File: config.mk
export PLATFORM = ihp-sg13g2
export DESIGN_NAME = sysbus_arbiter
export DESIGN_NICKNAME = d
export VERILOG_FILES = /design/src/rtl/sysbus_arbiter.sv
export SDC_FILE = /design/constraint.sdc
export NUM_CORES = 1
export LEC_CHECK = 0
export BUFFER_PORTS_ARGS = -buffer_cell sg13g2_buf_2
export CAP_MARGIN = 5
export CORE_UTILIZATION = 28
export CTS_CLUSTER_SIZE = 8
export DETAILED_ROUTE_END_ITERATION = 6
export GPL_ROUTABILITY_DRIVEN = 0
export GPL_TIMING_DRIVEN = 0
export PLACE_DENSITY_LB_ADDON = 0.1
export SKIP_CTS_REPAIR_TIMING = 1
export SYNTH_ARGS = -nofsm -noshare
export SYNTH_HDL_FRONTEND = slang
export SYNTH_SLANG_ARGS = --single-unit
File: constraint.sdc
create_clock -name clk -period 1.55 [get_ports clk]
set_clock_uncertainty 0.2 [all_clocks]
set_input_delay 0.31 -clock clk [delete_from_list [all_inputs] [get_ports clk]]
set_output_delay 0.31 -clock clk [all_outputs]
set_load 0.05 [all_outputs]
File: src/rtl/sysbus_arbiter.sv
// sysbus_arbiter
//   Two-requester arbiter that serialises 32-bit word accesses onto an
//   8-bit system bus as four byte strobes (little-endian, byte 0 first).
//   A burst takes six cycles:
//     - four byte cycles with the strobe high;
//     - one drain cycle in which the last read byte arrives;
//     - one DONE cycle that pulses the owner's done.
//   The block then spends at least one cycle in IDLE before the next grant.
//
// Ports
//   clk, reset            clock; synchronous active-high reset
//   req0/1, rw0/1         burst request, direction (1 = read)
//   addr0/1, wdata0/1     word address (bits [1:0] ignored), write word
//   gnt0/1, done0/1       grant (whole burst), one-cycle completion pulse
//   rdata                 assembled read word
//   sysaddress            system byte address
//   sysdata_out           system write byte
//   sysdata_in            system read byte, valid the cycle after its strobe
//   sysrw, sysstrobe      system direction and byte strobe
//
// Configuration
//   SYSBUS_ARB_FIXED_PRIO_EN  when defined, requester 0 always wins a tie.
//                             Otherwise ties are resolved round-robin,
//                             favouring requester 0 after reset.
module sysbus_arbiter #(
    parameter int ADDR_W = 16
) (
    input  logic              clk,
    input  logic              reset,
    input  logic              req0,
    input  logic              req1,
    input  logic              rw0,
    input  logic              rw1,
    input  logic [ADDR_W-1:0] addr0,
    input  logic [ADDR_W-1:0] addr1,
    input  logic [31:0]       wdata0,
    input  logic [31:0]       wdata1,
    output logic              gnt0,
    output logic              gnt1,
    output logic              done0,
    output logic              done1,
    output logic [31:0]       rdata,
    output logic [ADDR_W-1:0] sysaddress,
    output logic [7:0]        sysdata_out,
    input  logic [7:0]        sysdata_in,
    output logic              sysrw,
    output logic              sysstrobe
);

    typedef enum logic [2:0] {IDLE, BYTE0, BYTE1, BYTE2, BYTE3, DONE} state_t;

    function automatic logic [7:0] byte_sel(input logic [31:0] w, input logic [1:0] k);
        return w[8*k +: 8];
    endfunction

    state_t            state_q, state_d;
    logic              tail_q, tail_d;
    logic              rw_q, rw_d;
    logic [ADDR_W-3:0] addr_q, addr_d;
    logic [31:0]       wdata_q, wdata_d;
    logic [1:0]        gnt_q, gnt_d;
    logic [1:0]        done_q, done_d;
    logic              strobe_q, strobe_d;
    logic [ADDR_W-1:0] sysaddr_q, sysaddr_d;
    logic [7:0]        sysdout_q, sysdout_d;
    logic              sysrw_q, sysrw_d;
    logic [31:0]       rdata_q, rdata_d;
    logic              cap_en_q, cap_en_d;
    logic [1:0]        cap_idx_q, cap_idx_d;
`ifndef SYSBUS_ARB_FIXED_PRIO_EN
    logic              prio_q, prio_d;   // 1 = requester 1 is favoured on a tie
`endif

    logic              pick1;
    logic              issue;
    logic [1:0]        issue_idx;

    // Word addresses carry no byte offset; the low bits are dropped on entry.
    logic unused_addr_lsbs;
    assign unused_addr_lsbs = ^{addr0[1:0], addr1[1:0]};

`ifdef SYSBUS_ARB_FIXED_PRIO_EN
    assign pick1 = req1 && !req0;
`else
    assign pick1 = req1 && (!req0 || prio_q);
`endif

    always_comb begin
        state_d   = state_q;
        tail_d    = tail_q;
        rw_d      = rw_q;
        addr_d    = addr_q;
        wdata_d   = wdata_q;
        gnt_d     = gnt_q;
        done_d    = 2'b00;
        strobe_d  = 1'b0;
        sysaddr_d = sysaddr_q;
        sysdout_d = sysdout_q;
        sysrw_d   = sysrw_q;
        rdata_d   = rdata_q;
`ifndef SYSBUS_ARB_FIXED_PRIO_EN
        prio_d    = prio_q;
`endif
        issue     = 1'b0;
        issue_idx = 2'd0;

        // A read byte shows up on sysdata_in one cycle after its strobe;
        // the strobed byte index is remembered for that capture.
        cap_en_d  = strobe_q && sysrw_q;
        cap_idx_d = sysaddr_q[1:0];
        if (cap_en_q) begin
            rdata_d[8*cap_idx_q +: 8] = sysdata_in;
        end

        case (state_q)
            IDLE: begin
                if (req0 || req1) begin
                    rw_d    = pick1 ? rw1 : rw0;
                    addr_d  = pick1 ? addr1[ADDR_W-1:2] : addr0[ADDR_W-1:2];
                    wdata_d = pick1 ? wdata1 : wdata0;
                    gnt_d   = {pick1, !pick1};
`ifndef SYSBUS_ARB_FIXED_PRIO_EN
                    prio_d  = !pick1;
`endif
                    issue     = 1'b1;
                    issue_idx = 2'd0;
                    state_d   = BYTE0;
                end
            end
            BYTE0: begin
                issue     = 1'b1;
                issue_idx = 2'd1;
                state_d   = BYTE1;
            end
            BYTE1: begin
                issue     = 1'b1;
                issue_idx = 2'd2;
                state_d   = BYTE2;
            end
            BYTE2: begin
                issue     = 1'b1;
                issue_idx = 2'd3;
                state_d   = BYTE3;
            end
            BYTE3: begin
                // BYTE3 lasts two cycles: the strobe cycle, then a drain
                // cycle (strobe low) whose closing edge captures byte 3.
                if (!tail_q) begin
                    tail_d = 1'b1;
                end else begin
                    tail_d  = 1'b0;
                    done_d  = gnt_q;
                    state_d = DONE;
                end
            end
            DONE: begin
                gnt_d   = 2'b00;
                state_d = IDLE;
            end
            default: begin
                gnt_d   = 2'b00;
                tail_d  = 1'b0;
                state_d = IDLE;
            end
        endcase

        // Byte issue uses the freshly latched request fields, so the first
        // strobe appears in the cycle right after the grant edge.
        if (issue) begin
            strobe_d  = 1'b1;
            sysaddr_d = {addr_d, issue_idx};
            sysrw_d   = rw_d;
            sysdout_d = byte_sel(wdata_d, issue_idx);
        end
    end

    always_ff @(posedge clk) begin
        if (reset) begin
            state_q   <= IDLE;
            tail_q    <= 1'b0;
            rw_q      <= 1'b1;
            addr_q    <= '0;
            wdata_q   <= '0;
            gnt_q     <= 2'b00;
            done_q    <= 2'b00;
            strobe_q  <= 1'b0;
            sysaddr_q <= '0;
            sysdout_q <= '0;
            sysrw_q   <= 1'b1;
            rdata_q   <= '0;
            cap_en_q  <= 1'b0;
            cap_idx_q <= 2'd0;
`ifndef SYSBUS_ARB_FIXED_PRIO_EN
            prio_q    <= 1'b0;
`endif
        end else begin
            state_q   <= state_d;
            tail_q    <= tail_d;
            rw_q      <= rw_d;
            addr_q    <= addr_d;
            wdata_q   <= wdata_d;
            gnt_q     <= gnt_d;
            done_q    <= done_d;
            strobe_q  <= strobe_d;
            sysaddr_q <= sysaddr_d;
            sysdout_q <= sysdout_d;
            sysrw_q   <= sysrw_d;
            rdata_q   <= rdata_d;
            cap_en_q  <= cap_en_d;
            cap_idx_q <= cap_idx_d;
`ifndef SYSBUS_ARB_FIXED_PRIO_EN
            prio_q    <= prio_d;
`endif
        end
    end

    assign gnt0        = gnt_q[0];
    assign gnt1        = gnt_q[1];
    assign done0       = done_q[0];
    assign done1       = done_q[1];
    assign rdata       = rdata_q;
    assign sysaddress  = sysaddr_q;
    assign sysdata_out = sysdout_q;
    assign sysrw       = sysrw_q;
    assign sysstrobe   = strobe_q;

endmodule

After elaboration in Yosys (flattened, before gate mapping)
Index checks and enable logic that the tools add are counted.
{ "op_classes": {"shifts": 3, "muxes": 21, "n_eq_ne": 7, "n_reduce_logical": 14, "add_sub_neg": 1, "n_bitwise": 3} }
{ "ops": {"columns": ["op", "n"], "rows": [
  ["$mux W32", 3],
  ["$mux W14", 3],
  ["$neg A5 Y34", 1],
  ["$shift A8 B34 Y32 const A", 1],
  ["$shiftx A8 B34 Y32", 1],
  ["$bwmux W32", 1],
  ["$shiftx A32 B6 Y8", 1],
  ["$pmux W3 S5", 1],
  ["$eq A3 B2 Y1 const B", 2],
  ["$eq A3 B3 Y1 const B", 2],
  ["$mux W1", 6],
  ["$mux W3", 2],
  ["$pmux W2 S3", 1],
  ["$reduce_and A2 Y1", 3],
  ["$reduce_or A3 Y1", 2],
  ["$reduce_or A5 Y1", 1],
  ["$ne A2 B2 Y1 const B", 2],
  ["$pmux W1 S2", 2],
  ["$pmux W2 S2", 1],
  ["$reduce_or A4 Y1", 1],
  ["$eq A3 B1 Y1 const B", 1],
  ["$logic_not A3 Y1", 1],
  ["$not A1 Y1", 3],
  ["$logic_and A1 B1 Y1", 2],
  ["3 further kinds", 5]
]} }
{ "totals": {"register_bits": 117, "out_inout_bits": 62, "in_bits": 110} }

Depth between registers and ports, before layout
Gate-level depths: netlist of run 1.
{ "depth": {"depth_word": 7, "ltp_mapped": 8, "mapped_depth_nobuf": 4} }

Worst setup path after synthesis of run 1
Ideal clock, no wire load.
{ "synth_path": {"path_type": "input -> register", "from": "input req0", "to": "register sysdout_q[2], in the netlist sysdata_out[2]", "slack_ps": 241, "arrival_ps": 981, "t_required_ps": 1222, "path_buffers": 3, "path_stages": 7, "cell_sequence": "buf_8 > or4_1 > buf_4 > a21oi_2 > buf_8 > a22oi_1 > o21ai_1"} }
{ "synth_via": {"elab_chain_len": 7, "elab_cells_between_ends": 10, "cone_classes": "shift: 1; mux: 5; reduce/logical: 4"} }
{ "synth_rtl": {"columns": ["item", "line", "rtl"], "rows": [
  ["start: declaration", "30", "input logic req0,"],
  ["$logic_not A1 Y1", "85", "assign pick1 = req1 && (!req0 || prio_q);"],
  ["$logic_or A1 B1 Y1", "85", null],
  ["$logic_and A1 B1 Y1", "85", null],
  ["$mux W32", "120", "wdata_d = pick1 ? wdata1 : wdata0;"],
  ["$mux W32", "117", "if (req0 || req1) begin"],
  ["$mux W32", "115", "case (state_q)"],
  ["$shiftx A32 B6 Y8", "53", "return w[8*k +: 8];"],
  ["end signal: assignment", "206", "sysdout_q <= sysdout_d;"],
  ["end: declaration", "65", "logic [7:0] sysdout_q, sysdout_d;"]
]} }
Several ways; a longest one is shown, not always the timed one.
A chain may end at the register's enable or synchronous reset.

Worst setup path after layout of run 1
{ "layout_path": {"from": "register state_q[1]", "to": "register wdata_q[25]"} }
{ "layout_via": {"elab_chain_len": 2} }
{ "layout_rtl": {"columns": ["item", "line", "rtl"], "rows": [
  ["start: declaration", "56", "state_t state_q, state_d;"],
  ["start signal: assignment", "197", "state_q <= state_d;"],
  ["$logic_not A3 Y1", "115", null],
  ["$mux W32", "115", null],
  ["end signal: assignment", "201", "wdata_q <= wdata_d;"],
  ["end: declaration", "60", "logic [31:0] wdata_q, wdata_d;"]
]} }
Every way passes these cells.

==> key figures, run 1 <==
Timing
  • Max-fanout violation count: 1
  • F_max: 671.4 MHz
  • Worst-Margin Slew: 0.3047 ns
  • Hold_ws: 0.01619 ns
  • Max-slew violations: 0
  • Final hold vios: 0
  • RSZ-0062 raised after global routing: false
  • Tmin final: 1.489 ns
  • Setup WS post-layout: 0.06067 ns
  • Final Cycle Share: 0.9609
  • Setup tns final: 0 ns
  • Final setup violation count: 0
  • Slew headroom: 0.8785

Die
  • # Taps: 0
  • Chip Width: 226.1 um
  • I/O pins: 172
  • Placeable core area: 36,020 um^2
  • Rows: 50
  • Die Area: 51,140 um^2
  • Initial Util: 0.2840
  • Die Y: 226.1 um

Routing
  • Starting DRT DRC Count: 241
  • Final WL: 28,380 um
  • Drt via density: 5.448
  • Routed vias: 5,252
  • Routed len/inst: 29.44 um
  • Metal4 wire len: 512 um
  • Detail Route Antenna Nets: 0
  • Metal3 wire length: 14,080 um
  • Drt drc: 0
  • Wire length on Metal2: 13,790 um
  • TritonRoute pass-1 iters: 4

Place
  • Hpwl dp: 23,140 um
  • Post-place setup slack: -0.3145 ns
  • Port-buffer cells: 164
  • Inst Count DP: 936

Logic synthesis
  • Synth unique cells: 29
  • Syn avg cell area: 16.42 um^2
  • Ys Warns: 1
  • Post-Synthesis Cells: 623
  • Top FF cell, synth: dfrbpq_1
  • Area contributors post-synth: dfrbpq_1, o21ai_1, a21oi_1
  • Yosys reg bits: 109
  • Post-synth top area share: 0.5220
  • Sequential area share after synthesis: 0.5220
  • Post-synth top area cell: dfrbpq_1
  • Top cells by count, synth: dfrbpq_1, o21ai_1, a21oi_1
  • Count leader, synth: dfrbpq_1
  • Post-Syn Area: 10,230 um^2

Power
  • Max rail drop VDD: 8.414 mV
  • Power Density: 607.0 nW/um^2
  • Leakage: 1452 nW

Clock network
  • CTS Sinks: 109
  • Clk buf depth: 2
  • Reg clk slew, reported paths: 0.03 ns
  • CTS HTree Levels: 4
  • Worst-Skew Late Latency: 0.30 ns
  • Root buf cell: buf_8
  • Num CTS Buffers: 17
  • CTS tree: built

Finish
  • Share of layout cells above drive strength 1: 0.2417
  • Fin nets: 1,073
  • Antenna cells: 0
  • Cell Count, Final, Fillers Out: 964
  • Area Overhead vs Synth: 34.23%
  • Fillers: 2,387

Worst setup path
  • Worst Path Arrival: 1.46 ns
  • Type of origin of the critical path: register
  • Crit path required time: 1.52 ns
  • Setup Crit Path Kind: register to register
  • Critical path fanouts, max: 8
  • Critical Path End Type: register

Global routing
  • First-pass GRT wire length: 41,410 um
  • Total global routing overflow: 0
  • Initial antenna violation count: 0
  • Largest net degree at the start of global routing: 17
  • GRT Overall Usage: 0.07397
  • Vias in the first global route: 5,732

Run status
  • Status: finished, violations left
  • Failing checks: max-fanout violations

Flow run
  • # Max-Cap Violations: 0

Min path
  • Min-delay worst type: input pin to register
[state kept, by name (all words and copies together), names as in the netlist, 2 cells and up]
| name | count |
|---|---|
| wdata_q | 24 |
| rdata | 32 |
| gnt_q | 2 |
| state_q | 3 |
| sysaddress | 16 |
| done_q | 2 |
| addr_q | 14 |
| sysdata_out | 8 |
| cap_idx_q | 2 |
[final cells by class]
type	instances	area, um^2	share of cell area
Timing Repair Buffer	213	1925	0.1402
Inverter	21	114.3	0.008324
Buffer	62	785.6	0.05721
Clock inverter	3	16.33	0.001189
Multi-Input combinational cell	430	4008	0.2919
Clock buffer	17	749.3	0.05457
Sequential cell	109	5342	0.3890
Tie cell	109	791.1	0.05761
[per-layer routing]
| metal | track usage | share of wire |
|---|---|---|
| Metal5 | 0 | 0 |
| Metal4 | 0.001287 | 0.018 |
| Metal3 | 0.1333 | 0.50 |
| Metal2 | 0.1638 | 0.49 |
[cells in the final DEF (no fill, tap or decap), drive strengths merged, types with 2 or more instances in the layout]
cell type,count
o21ai,105
nand2b,4
or2,2
a221oi,16
nand3b,46
nor2b,6
inv,24
nand2,94
a21oi,100
and3,2
nand3,2
and2,5
dfrbpq,109
nor3,2
nor2,31
buf,291
tiehi,109
a22oi,10
[worst max-delay path, cell delays in order, from the launching register on]
cell and delay (ns):
dfrbpq_2 0.19, buf_8 0.08, buf_4 0.09, or3_1 0.16, buf_4 0.09, nor2_2 0.11
buf_1 0.17, buf_8 0.12, o21ai_1 0.06, a21oi_1 0.09
[logic make-up after synthesis]
group,synth area share
AOI/OAI and AO/OA,0.2157
xor gates and xnor gates,0.001419
buffers and inverters,0.08603
DFF,0.5220
muxes,0.001774
other,0.0007095
and+or+nand+nor,0.1724
[through the flow]
stage	power [mW]	util	area, um^2
after floorplan	5.334	-	11010
after global placement	5.860	0.3471	12500
after detailed placement	5.917	0.3554	12800
after CTS	8.344	0.3766	13560
after global routing	8.671	0.3813	13730
final	8.335	0.3813	13730
[where the power goes]
part | switching [mW] | internal, mW
clock | 0.839 | 1.55
combinational | 0.984 | 0.599
sequential | 0.106 | 4.25
total | 1.93 | 6.40
[path summary, 6_finish.rpt]
path | start | endpoint | slack, ns | cells past startpoint
worst min-delay path | sysdata_in[7] | rdata[23] | 0.02 | 3
worst max register to register | state_q[1] | wdata_q[25] | 0.06 | 9
worst max-delay path | state_q[1] | wdata_q[25] | 0.06 | 9
worst min register to register | sysaddress[7] | sysaddress[7] | 0.09 | 2
Note: power is estimated with default switching activity, not from simulation.
==> run 2, diff against run 1 <==
Settings changed: SETUP_SLACK_MARGIN set to 0.5.
==> run 2 against run 1 <==
Effect of this change:
- the run still ends with max-fanout violations unresolved
- sequential power up 2%
- first-iteration DRC count up 11%
- combinational power up 46%
- worst setup slack better by 0.14 ns
- register-to-register slack better by 0.14 ns
- via count up 5.4%
- final area up 22%
- core utilization up 8.4 points
==> key figures, run 2 (synthesis results as in run 1) <==
Global routing
  • First-pass GRT wire length: 41,850 um (+1.1%)
  • GRT Overall Usage: 0.07437 (+0.0003962)
  • Total global routing overflow: 0 (unchanged)
  • Largest net degree at the start of global routing: 17 (unchanged)
  • Vias in the first global route: 5,699 (-0.58%)
  • Initial antenna violation count: 0 (unchanged)

Worst setup path
  • Slowest cell on the critical path: dfrbpq_2
  • Worst Path Arrival: 1.32 ns (-0.14 ns)
  • Setup Crit Path Kind: register to register
  • Critical path fanouts, max: 8 (unchanged)
  • R2r worst-path depth: 10 (+1)
  • CP most frequent cell: buf_8
  • Critical Path End Type: register
  • Crit-path cells: buf_8 > buf_16 > or3_1 > buf_8 > buf_8 > buf_16 > buf_16 > buf_8 > a21oi_2 > a221oi_1
  • Critical path's largest stage delay: 0.19 ns (about the same)
  • Crit path required time: 1.52 ns (about the same)
  • Type of origin of the critical path: register

Timing
  • F_max: 739.9 MHz (+10%)
  • Final setup violation count: 0 (unchanged)
  • Max-slew violations: 0 (unchanged)
  • Slew headroom: 0.8947 (+0.01621)
  • Final hold vios: 0 (unchanged)
  • Worst-Margin Slew: 0.2640 ns (-0.04066 ns)
  • Max-fanout violation count: 1 (unchanged)
  • Tmin final: 1.352 ns (-0.1378 ns)
  • RSZ-0062 raised after global routing: true
  • Setup WS post-layout: 0.1985 ns (+0.1378 ns)
  • Setup tns final: 0 ns (unchanged)
  • Hold_ws: 0.01229 ns (-0.003901 ns)
  • Final Cycle Share: 0.8720 (-0.08890)

Routing
  • Detail Route Antenna Nets: 0 (unchanged)
  • Drt drc: 0 (unchanged)
  • Final WL: 29,880 um (+5.3%)
  • Routed len/inst: 29.01 um (-1.5%)
  • Drt via density: 5.372 (-1.4%)
  • TritonRoute pass-1 iters: 4 (unchanged)
  • Starting DRT DRC Count: 267 (+11%)
  • Routed vias: 5,533 (+5.4%)

Place
  • Post-place setup slack: -0.3478 ns (-0.03328 ns)
  • Post-DP Area: 13,160 um^2 (+2.8%)
  • Port-buffer cells: 164 (unchanged)
  • Inst Count DP: 936 (unchanged)
  • Hpwl dp: 23,260 um (+0.54%)

Min path
  • Hold path depth: 3 (unchanged)
  • Min-delay worst type: input pin to register

Finish
  • Most common library cell in the layout ignoring fill and taps: buf_2
  • Cell Count, Final, Fillers Out: 1,030 (+6.8%)
  • Antenna cells: 0 (unchanged)
  • Max FFs per register: 32 (unchanged)
  • Area Overhead vs Synth: 63.89%
  • Fillers: 2,152 (-9.8%)
  • Share of layout cells above drive strength 1: 0.4117 (+0.1699)
  • Fin nets: 1,127 (+5.0%)
  • Core Util, Final: 0.4655 (+0.08423)
  • Area of the multi-input gates: 4422 um^2 (+10%)
  • Design area: 16,770 um^2 (+22%)
  • Commonest non-fill, non-tap cells in the layout: buf_2, tiehi, o21ai_1
  • Seq. cell area: 5454 um^2 (+2.1%)

Die
  • Chip Width: 226.1 um (unchanged)
  • Die Area: 51,140 um^2 (unchanged)
  • I/O pins: 172 (unchanged)
  • Placeable core area: 36,020 um^2 (unchanged)
  • Rows: 50 (unchanged)
  • # Taps: 0 (unchanged)
  • Die Y: 226.1 um (unchanged)
  • Initial Util: 0.2840 (unchanged)

Power
  • P_int: 7.116 mW (+11%)
  • Seq pwr share: 0.479 (-0.044)
  • Sw power: 2.144 mW (+11%)
  • Switching share of total power: 0.2315 (about the same)
  • Leakage: 1357 nW (-6.5%)
  • Power Density: 552.4 nW/um^2 (-9.0%)
  • Pwr Total: 9.261 mW (+11%)
  • Logic pwr share: 0.248 (+0.058)
  • Max rail drop VDD: 16.95 mV (+100%)
  • Clock Power Share: 0.273 (-0.014)

Run status
  • Status: finished, violations left
  • Failing checks: max-fanout violations

Clock network
  • Clk buf depth: 2 (unchanged)
  • Reg clk slew, reported paths: 0.03 ns (about the same)
  • Num CTS Buffers: 17 (unchanged)
  • CTS HTree Levels: 4 (unchanged)
  • CTS Sinks: 109 (unchanged)
  • Root buf cell: buf_8
  • Worst-Skew Late Latency: 0.30 ns (about the same)
  • CTS tree: built

Flow run
  • # Max-Cap Violations: 0 (unchanged)
[run 2: critical path: cells and delay by family (launching register included)]
family / cells / cell delay (ns)
simple gates: 1 / 0.15
compound gates: 2 / 0.13
buf+inv: 7 / 0.55
flops: 1 / 0.19
[run 2: power by group through the flow]
stage          logic [mW]  clock network (mW)  registers, mW
4_1_cts              1.64                2.58           4.37
2_1_floorplan       0.818                   0           4.62
6_report             2.30                2.53           4.44
3_3_place_gp         1.57                   0           4.41
5_1_grt              2.47                2.69           4.46
3_5_place_dp         1.63                   0           4.41
[run 2: layout make-up]
cell class	count	area share
multi-input combinational	430	0.2637
timing repair buffer	267	0.2329
clock buffer	29	0.04989
sequential	109	0.3253
tie	109	0.04719
clock inverter	3	0.0009740
buffer	62	0.07316
inverter	21	0.006818
[run 2: path summary, 6_finish.rpt]
| kind | from | slack (ns) | endpoint |
|---|---|---|---|
| setup / recovery | state_q[1] | 0.20 | wdata_q[19] |
| hold / removal | wdata1[26] | 0.01 | wdata_q[26] |
| setup reg to reg | state_q[1] | 0.20 | wdata_q[19] |
| hold reg to reg | sysstrobe | 0.10 | cap_en_q |
[run 2: metal layers]
metal | GRT usage | share of wire | routed length, um | up-vias
Metal5 | 0 | 0.00023 | 7 | -
Metal4 | 0 | 0.0099 | 296 | 2
Metal3 | 0.1326 | 0.48 | 14400 | 65
Metal2 | 0.1678 | 0.51 | 15180 | 2525
Metal1 | - | - | - | 2941
==> run 3, diff against run 2 <==
--- a/config.mk
+++ b/config.mk
@@ -10,2 +10,3 @@
 export CORE_UTILIZATION = 28
+export CTS_BUF_LIST = sg13g2_buf_8
 export CTS_CLUSTER_SIZE = 8
@@ -15,2 +16,3 @@
 export PLACE_DENSITY_LB_ADDON = 0.1
+export RECOVER_POWER = 100
 export SETUP_SLACK_MARGIN = 0.5
==> constraint.sdc (replaced) <==
create_clock -name clk -period 1.55 [get_ports clk]
set_clock_uncertainty 0.2 [all_clocks]
set_input_delay 0.3875 -clock clk [delete_from_list [all_inputs] [get_ports clk]]
set_output_delay 0.3875 -clock clk [all_outputs]
set_load 0.05 [all_outputs]
==> run 3 against run 2 <==
Effect of this change:
- the run still ends with max-fanout violations unresolved
- flip-flop and latch count is the same
- core utilization shrank 1.7 points
- power shrank 10%
- final area shrank 3.7%
- register-to-register slack lost 0.04 ns
- via count shrank 1.2%
- critical path type unchanged
- critical endpoint is now wdata_q[31]
- highest routed layer is now Metal4
==> key figures, run 3 (synthesis results as in run 1) <==
Worst setup path
  • Critical path fanouts, max: 4 (-4)
  • R2R setup slack: 0.16 ns (-0.04 ns)
  • Critical Path End Type: register
  • Worst Path Arrival: 1.30 ns (-0.02 ns)
  • Crit path required time: 1.46 ns (-0.06 ns)
  • End of the worst register-to-register path: wdata_q[31]
  • R2r worst-path depth: 8 (-2)
  • Setup Crit Path Kind: register to register
  • Type of origin of the critical path: register
  • FF-to-FF Start: state_q[1]

Timing
  • Max-fanout violation count: 1 (unchanged)
  • Setup WS post-layout: 0.1577 ns (-0.04072 ns)
  • Final hold vios: 0 (unchanged)
  • Setup tns final: 0 ns (unchanged)
  • Max-slew violations: 0 (unchanged)
  • Worst-Margin Slew: 0.3152 ns (+0.05119 ns)
  • Tmin final: 1.392 ns (+0.04072 ns)
  • F_max: 718.3 MHz (-2.9%)
  • Final setup violation count: 0 (unchanged)
  • Slew headroom: 0.8743 (-0.02042)
  • Final Cycle Share: 0.8982 (+0.02627)
  • RSZ-0062 raised after global routing: true

Die
  • Die Y: 226.1 um (unchanged)
  • I/O pins: 172 (unchanged)
  • Placeable core area: 36,020 um^2 (unchanged)
  • Chip Width: 226.1 um (unchanged)
  • Rows: 50 (unchanged)
  • Die Area: 51,140 um^2 (unchanged)
  • Initial Util: 0.2840 (unchanged)
  • # Taps: 0 (unchanged)

Finish
  • Core Util, Final: 0.4481 (-0.01738)
  • Antenna cells: 0 (unchanged)
  • Most common library cell in the layout ignoring fill and taps: buf_2
  • Cell Count, Final, Fillers Out: 1,039 (+0.87%)
  • Share of layout cells above drive strength 1: 0.3224 (-0.08923)
  • Area of the multi-input gates: 4345 um^2 (-1.7%)
  • Max FFs per register: 32 (unchanged)
  • Commonest non-fill, non-tap cells in the layout: buf_2, tiehi, buf_1
  • Fillers: 2,263 (+5.2%)
  • Fin nets: 1,136 (+0.80%)
  • Area Overhead vs Synth: 57.77%
  • Seq. cell area: 5356 um^2 (-1.8%)

Routing
  • Detail Route Antenna Nets: 0 (unchanged)
  • Drt via density: 5.262 (-2.0%)
  • Starting DRT DRC Count: 223 (-16%)
  • Routed len/inst: 28.81 um (-0.68%)
  • Final WL: 29,940 um (+0.19%)
  • Routed vias: 5,467 (-1.2%)
  • TritonRoute pass-1 iters: 4 (unchanged)
  • Drt drc: 0 (unchanged)

Clock network
  • Clk buf depth: 2 (unchanged)
  • Reg clk slew, reported paths: 0.04 ns (about the same)
  • Worst-Skew Late Latency: 0.24 ns (-0.06 ns)
  • Num CTS Buffers: 17 (unchanged)
  • CTS Sinks: 109 (unchanged)
  • CTS HTree Levels: 4 (unchanged)
  • Root buf cell: buf_8
  • CTS tree: built

Power
  • Power Density: 514.2 nW/um^2 (-6.9%)
  • Leakage: 1361 nW (+0.28%)
  • Max rail drop VDD: 13.15 mV (-22%)

Global routing
  • Vias in the first global route: 5,768 (+1.2%)
  • Initial antenna violation count: 0 (unchanged)
  • Total global routing overflow: 0 (unchanged)
  • GRT Overall Usage: 0.07520 (+0.0008301)
  • Largest net degree at the start of global routing: 17 (unchanged)
  • First-pass GRT wire length: 42,340 um (+1.2%)

Flow run
  • # Max-Cap Violations: 0 (unchanged)

Min path
  • Hold Path Origin: sysstrobe
  • Worst Hold End: cap_en_q
  • Min-delay worst type: register to register
  • Hold path depth: 1 (-2)

Run status
  • Status: finished, violations left
  • Failing checks: max-fanout violations

Place
  • Post-place setup slack: -0.4252 ns (-0.07745 ns)
  • Port-buffer cells: 164 (unchanged)
  • Hpwl dp: 23,590 um (+1.4%)
  • Inst Count DP: 936 (unchanged)
==> run 3: cell count changes in the layout (fill, tap and decap cells not counted), moves of 7 or more <==
cell           before  now
dlygate4sd3_1       7    0
dfrbpq_1           46  100
buf_16             37   26
a21oi_2            51   41
buf_1              83  107
dfrbpq_2           63    9
a21oi_1            49   59
buf_2             123  115
inv_1              24   36
==> run 3: per-layer routing <==
metal | track usage | wire length (um)
Metal4 | 0 | 219
Metal2 | 0.1720 | 15460
Metal5 | 0 | 0
Metal3 | 0.1323 | 14250
==> run 3: power breakdown <==
group          total, mW  switching [mW]  internal (mW)
logic               2.32            1.13           1.19
registers           4.39           0.135           4.25
clock network       1.59           0.759          0.831
==> run 3: stage by stage <==
step | total power [mW] | hold slack [ns] | cell area [um^2]
3_5_place_dp | 6.063 | 0.07074 | 13270
2_1_floorplan | 5.465 | 0.08304 | 11480
4_1_cts | 7.677 | 0.08150 | 13750
3_3_place_gp | 6.000 | 0.07042 | 12970
5_1_grt | 8.632 | 0.09653 | 16140
6_report | 8.299 | 0.08730 | 16140
==> run 3: critical path, cell delays in order, from the launching register on <==
cell	delay, ns
dfrbpq_1	0.19
buf_8	0.09
or3_1	0.16
buf_8	0.09
nor2_2	0.08
buf_1	0.16
buf_1	0.14
o21ai_1	0.09
a21oi_2	0.08
==> run 3: area by class of cell <==
cell class | count | area share
clock inverters | 15 | 0.005059
plain buffers | 62 | 0.07723
flip-flops and latches | 109 | 0.3319
multi-input cells | 430 | 0.2693
tie cells | 109 | 0.04902
clock buffers | 17 | 0.02485
inverters | 21 | 0.007083
repair buffers | 276 | 0.2356
==> run 3: how the worst max path moves through the flow <==
stage | from | end | slack, ns
CTS | state_q[1] | wdata_q[14] | -0.19
detailed placement | req0 | wdata_q[14] | -0.43
global route | state_q[1] | done_q[1] | 0.08
floorplan | req0 | sysdata_out[2] | 0.18
finish | state_q[1] | wdata_q[31] | 0.16
global placement | req0 | sysdata_out[3] | 0.03
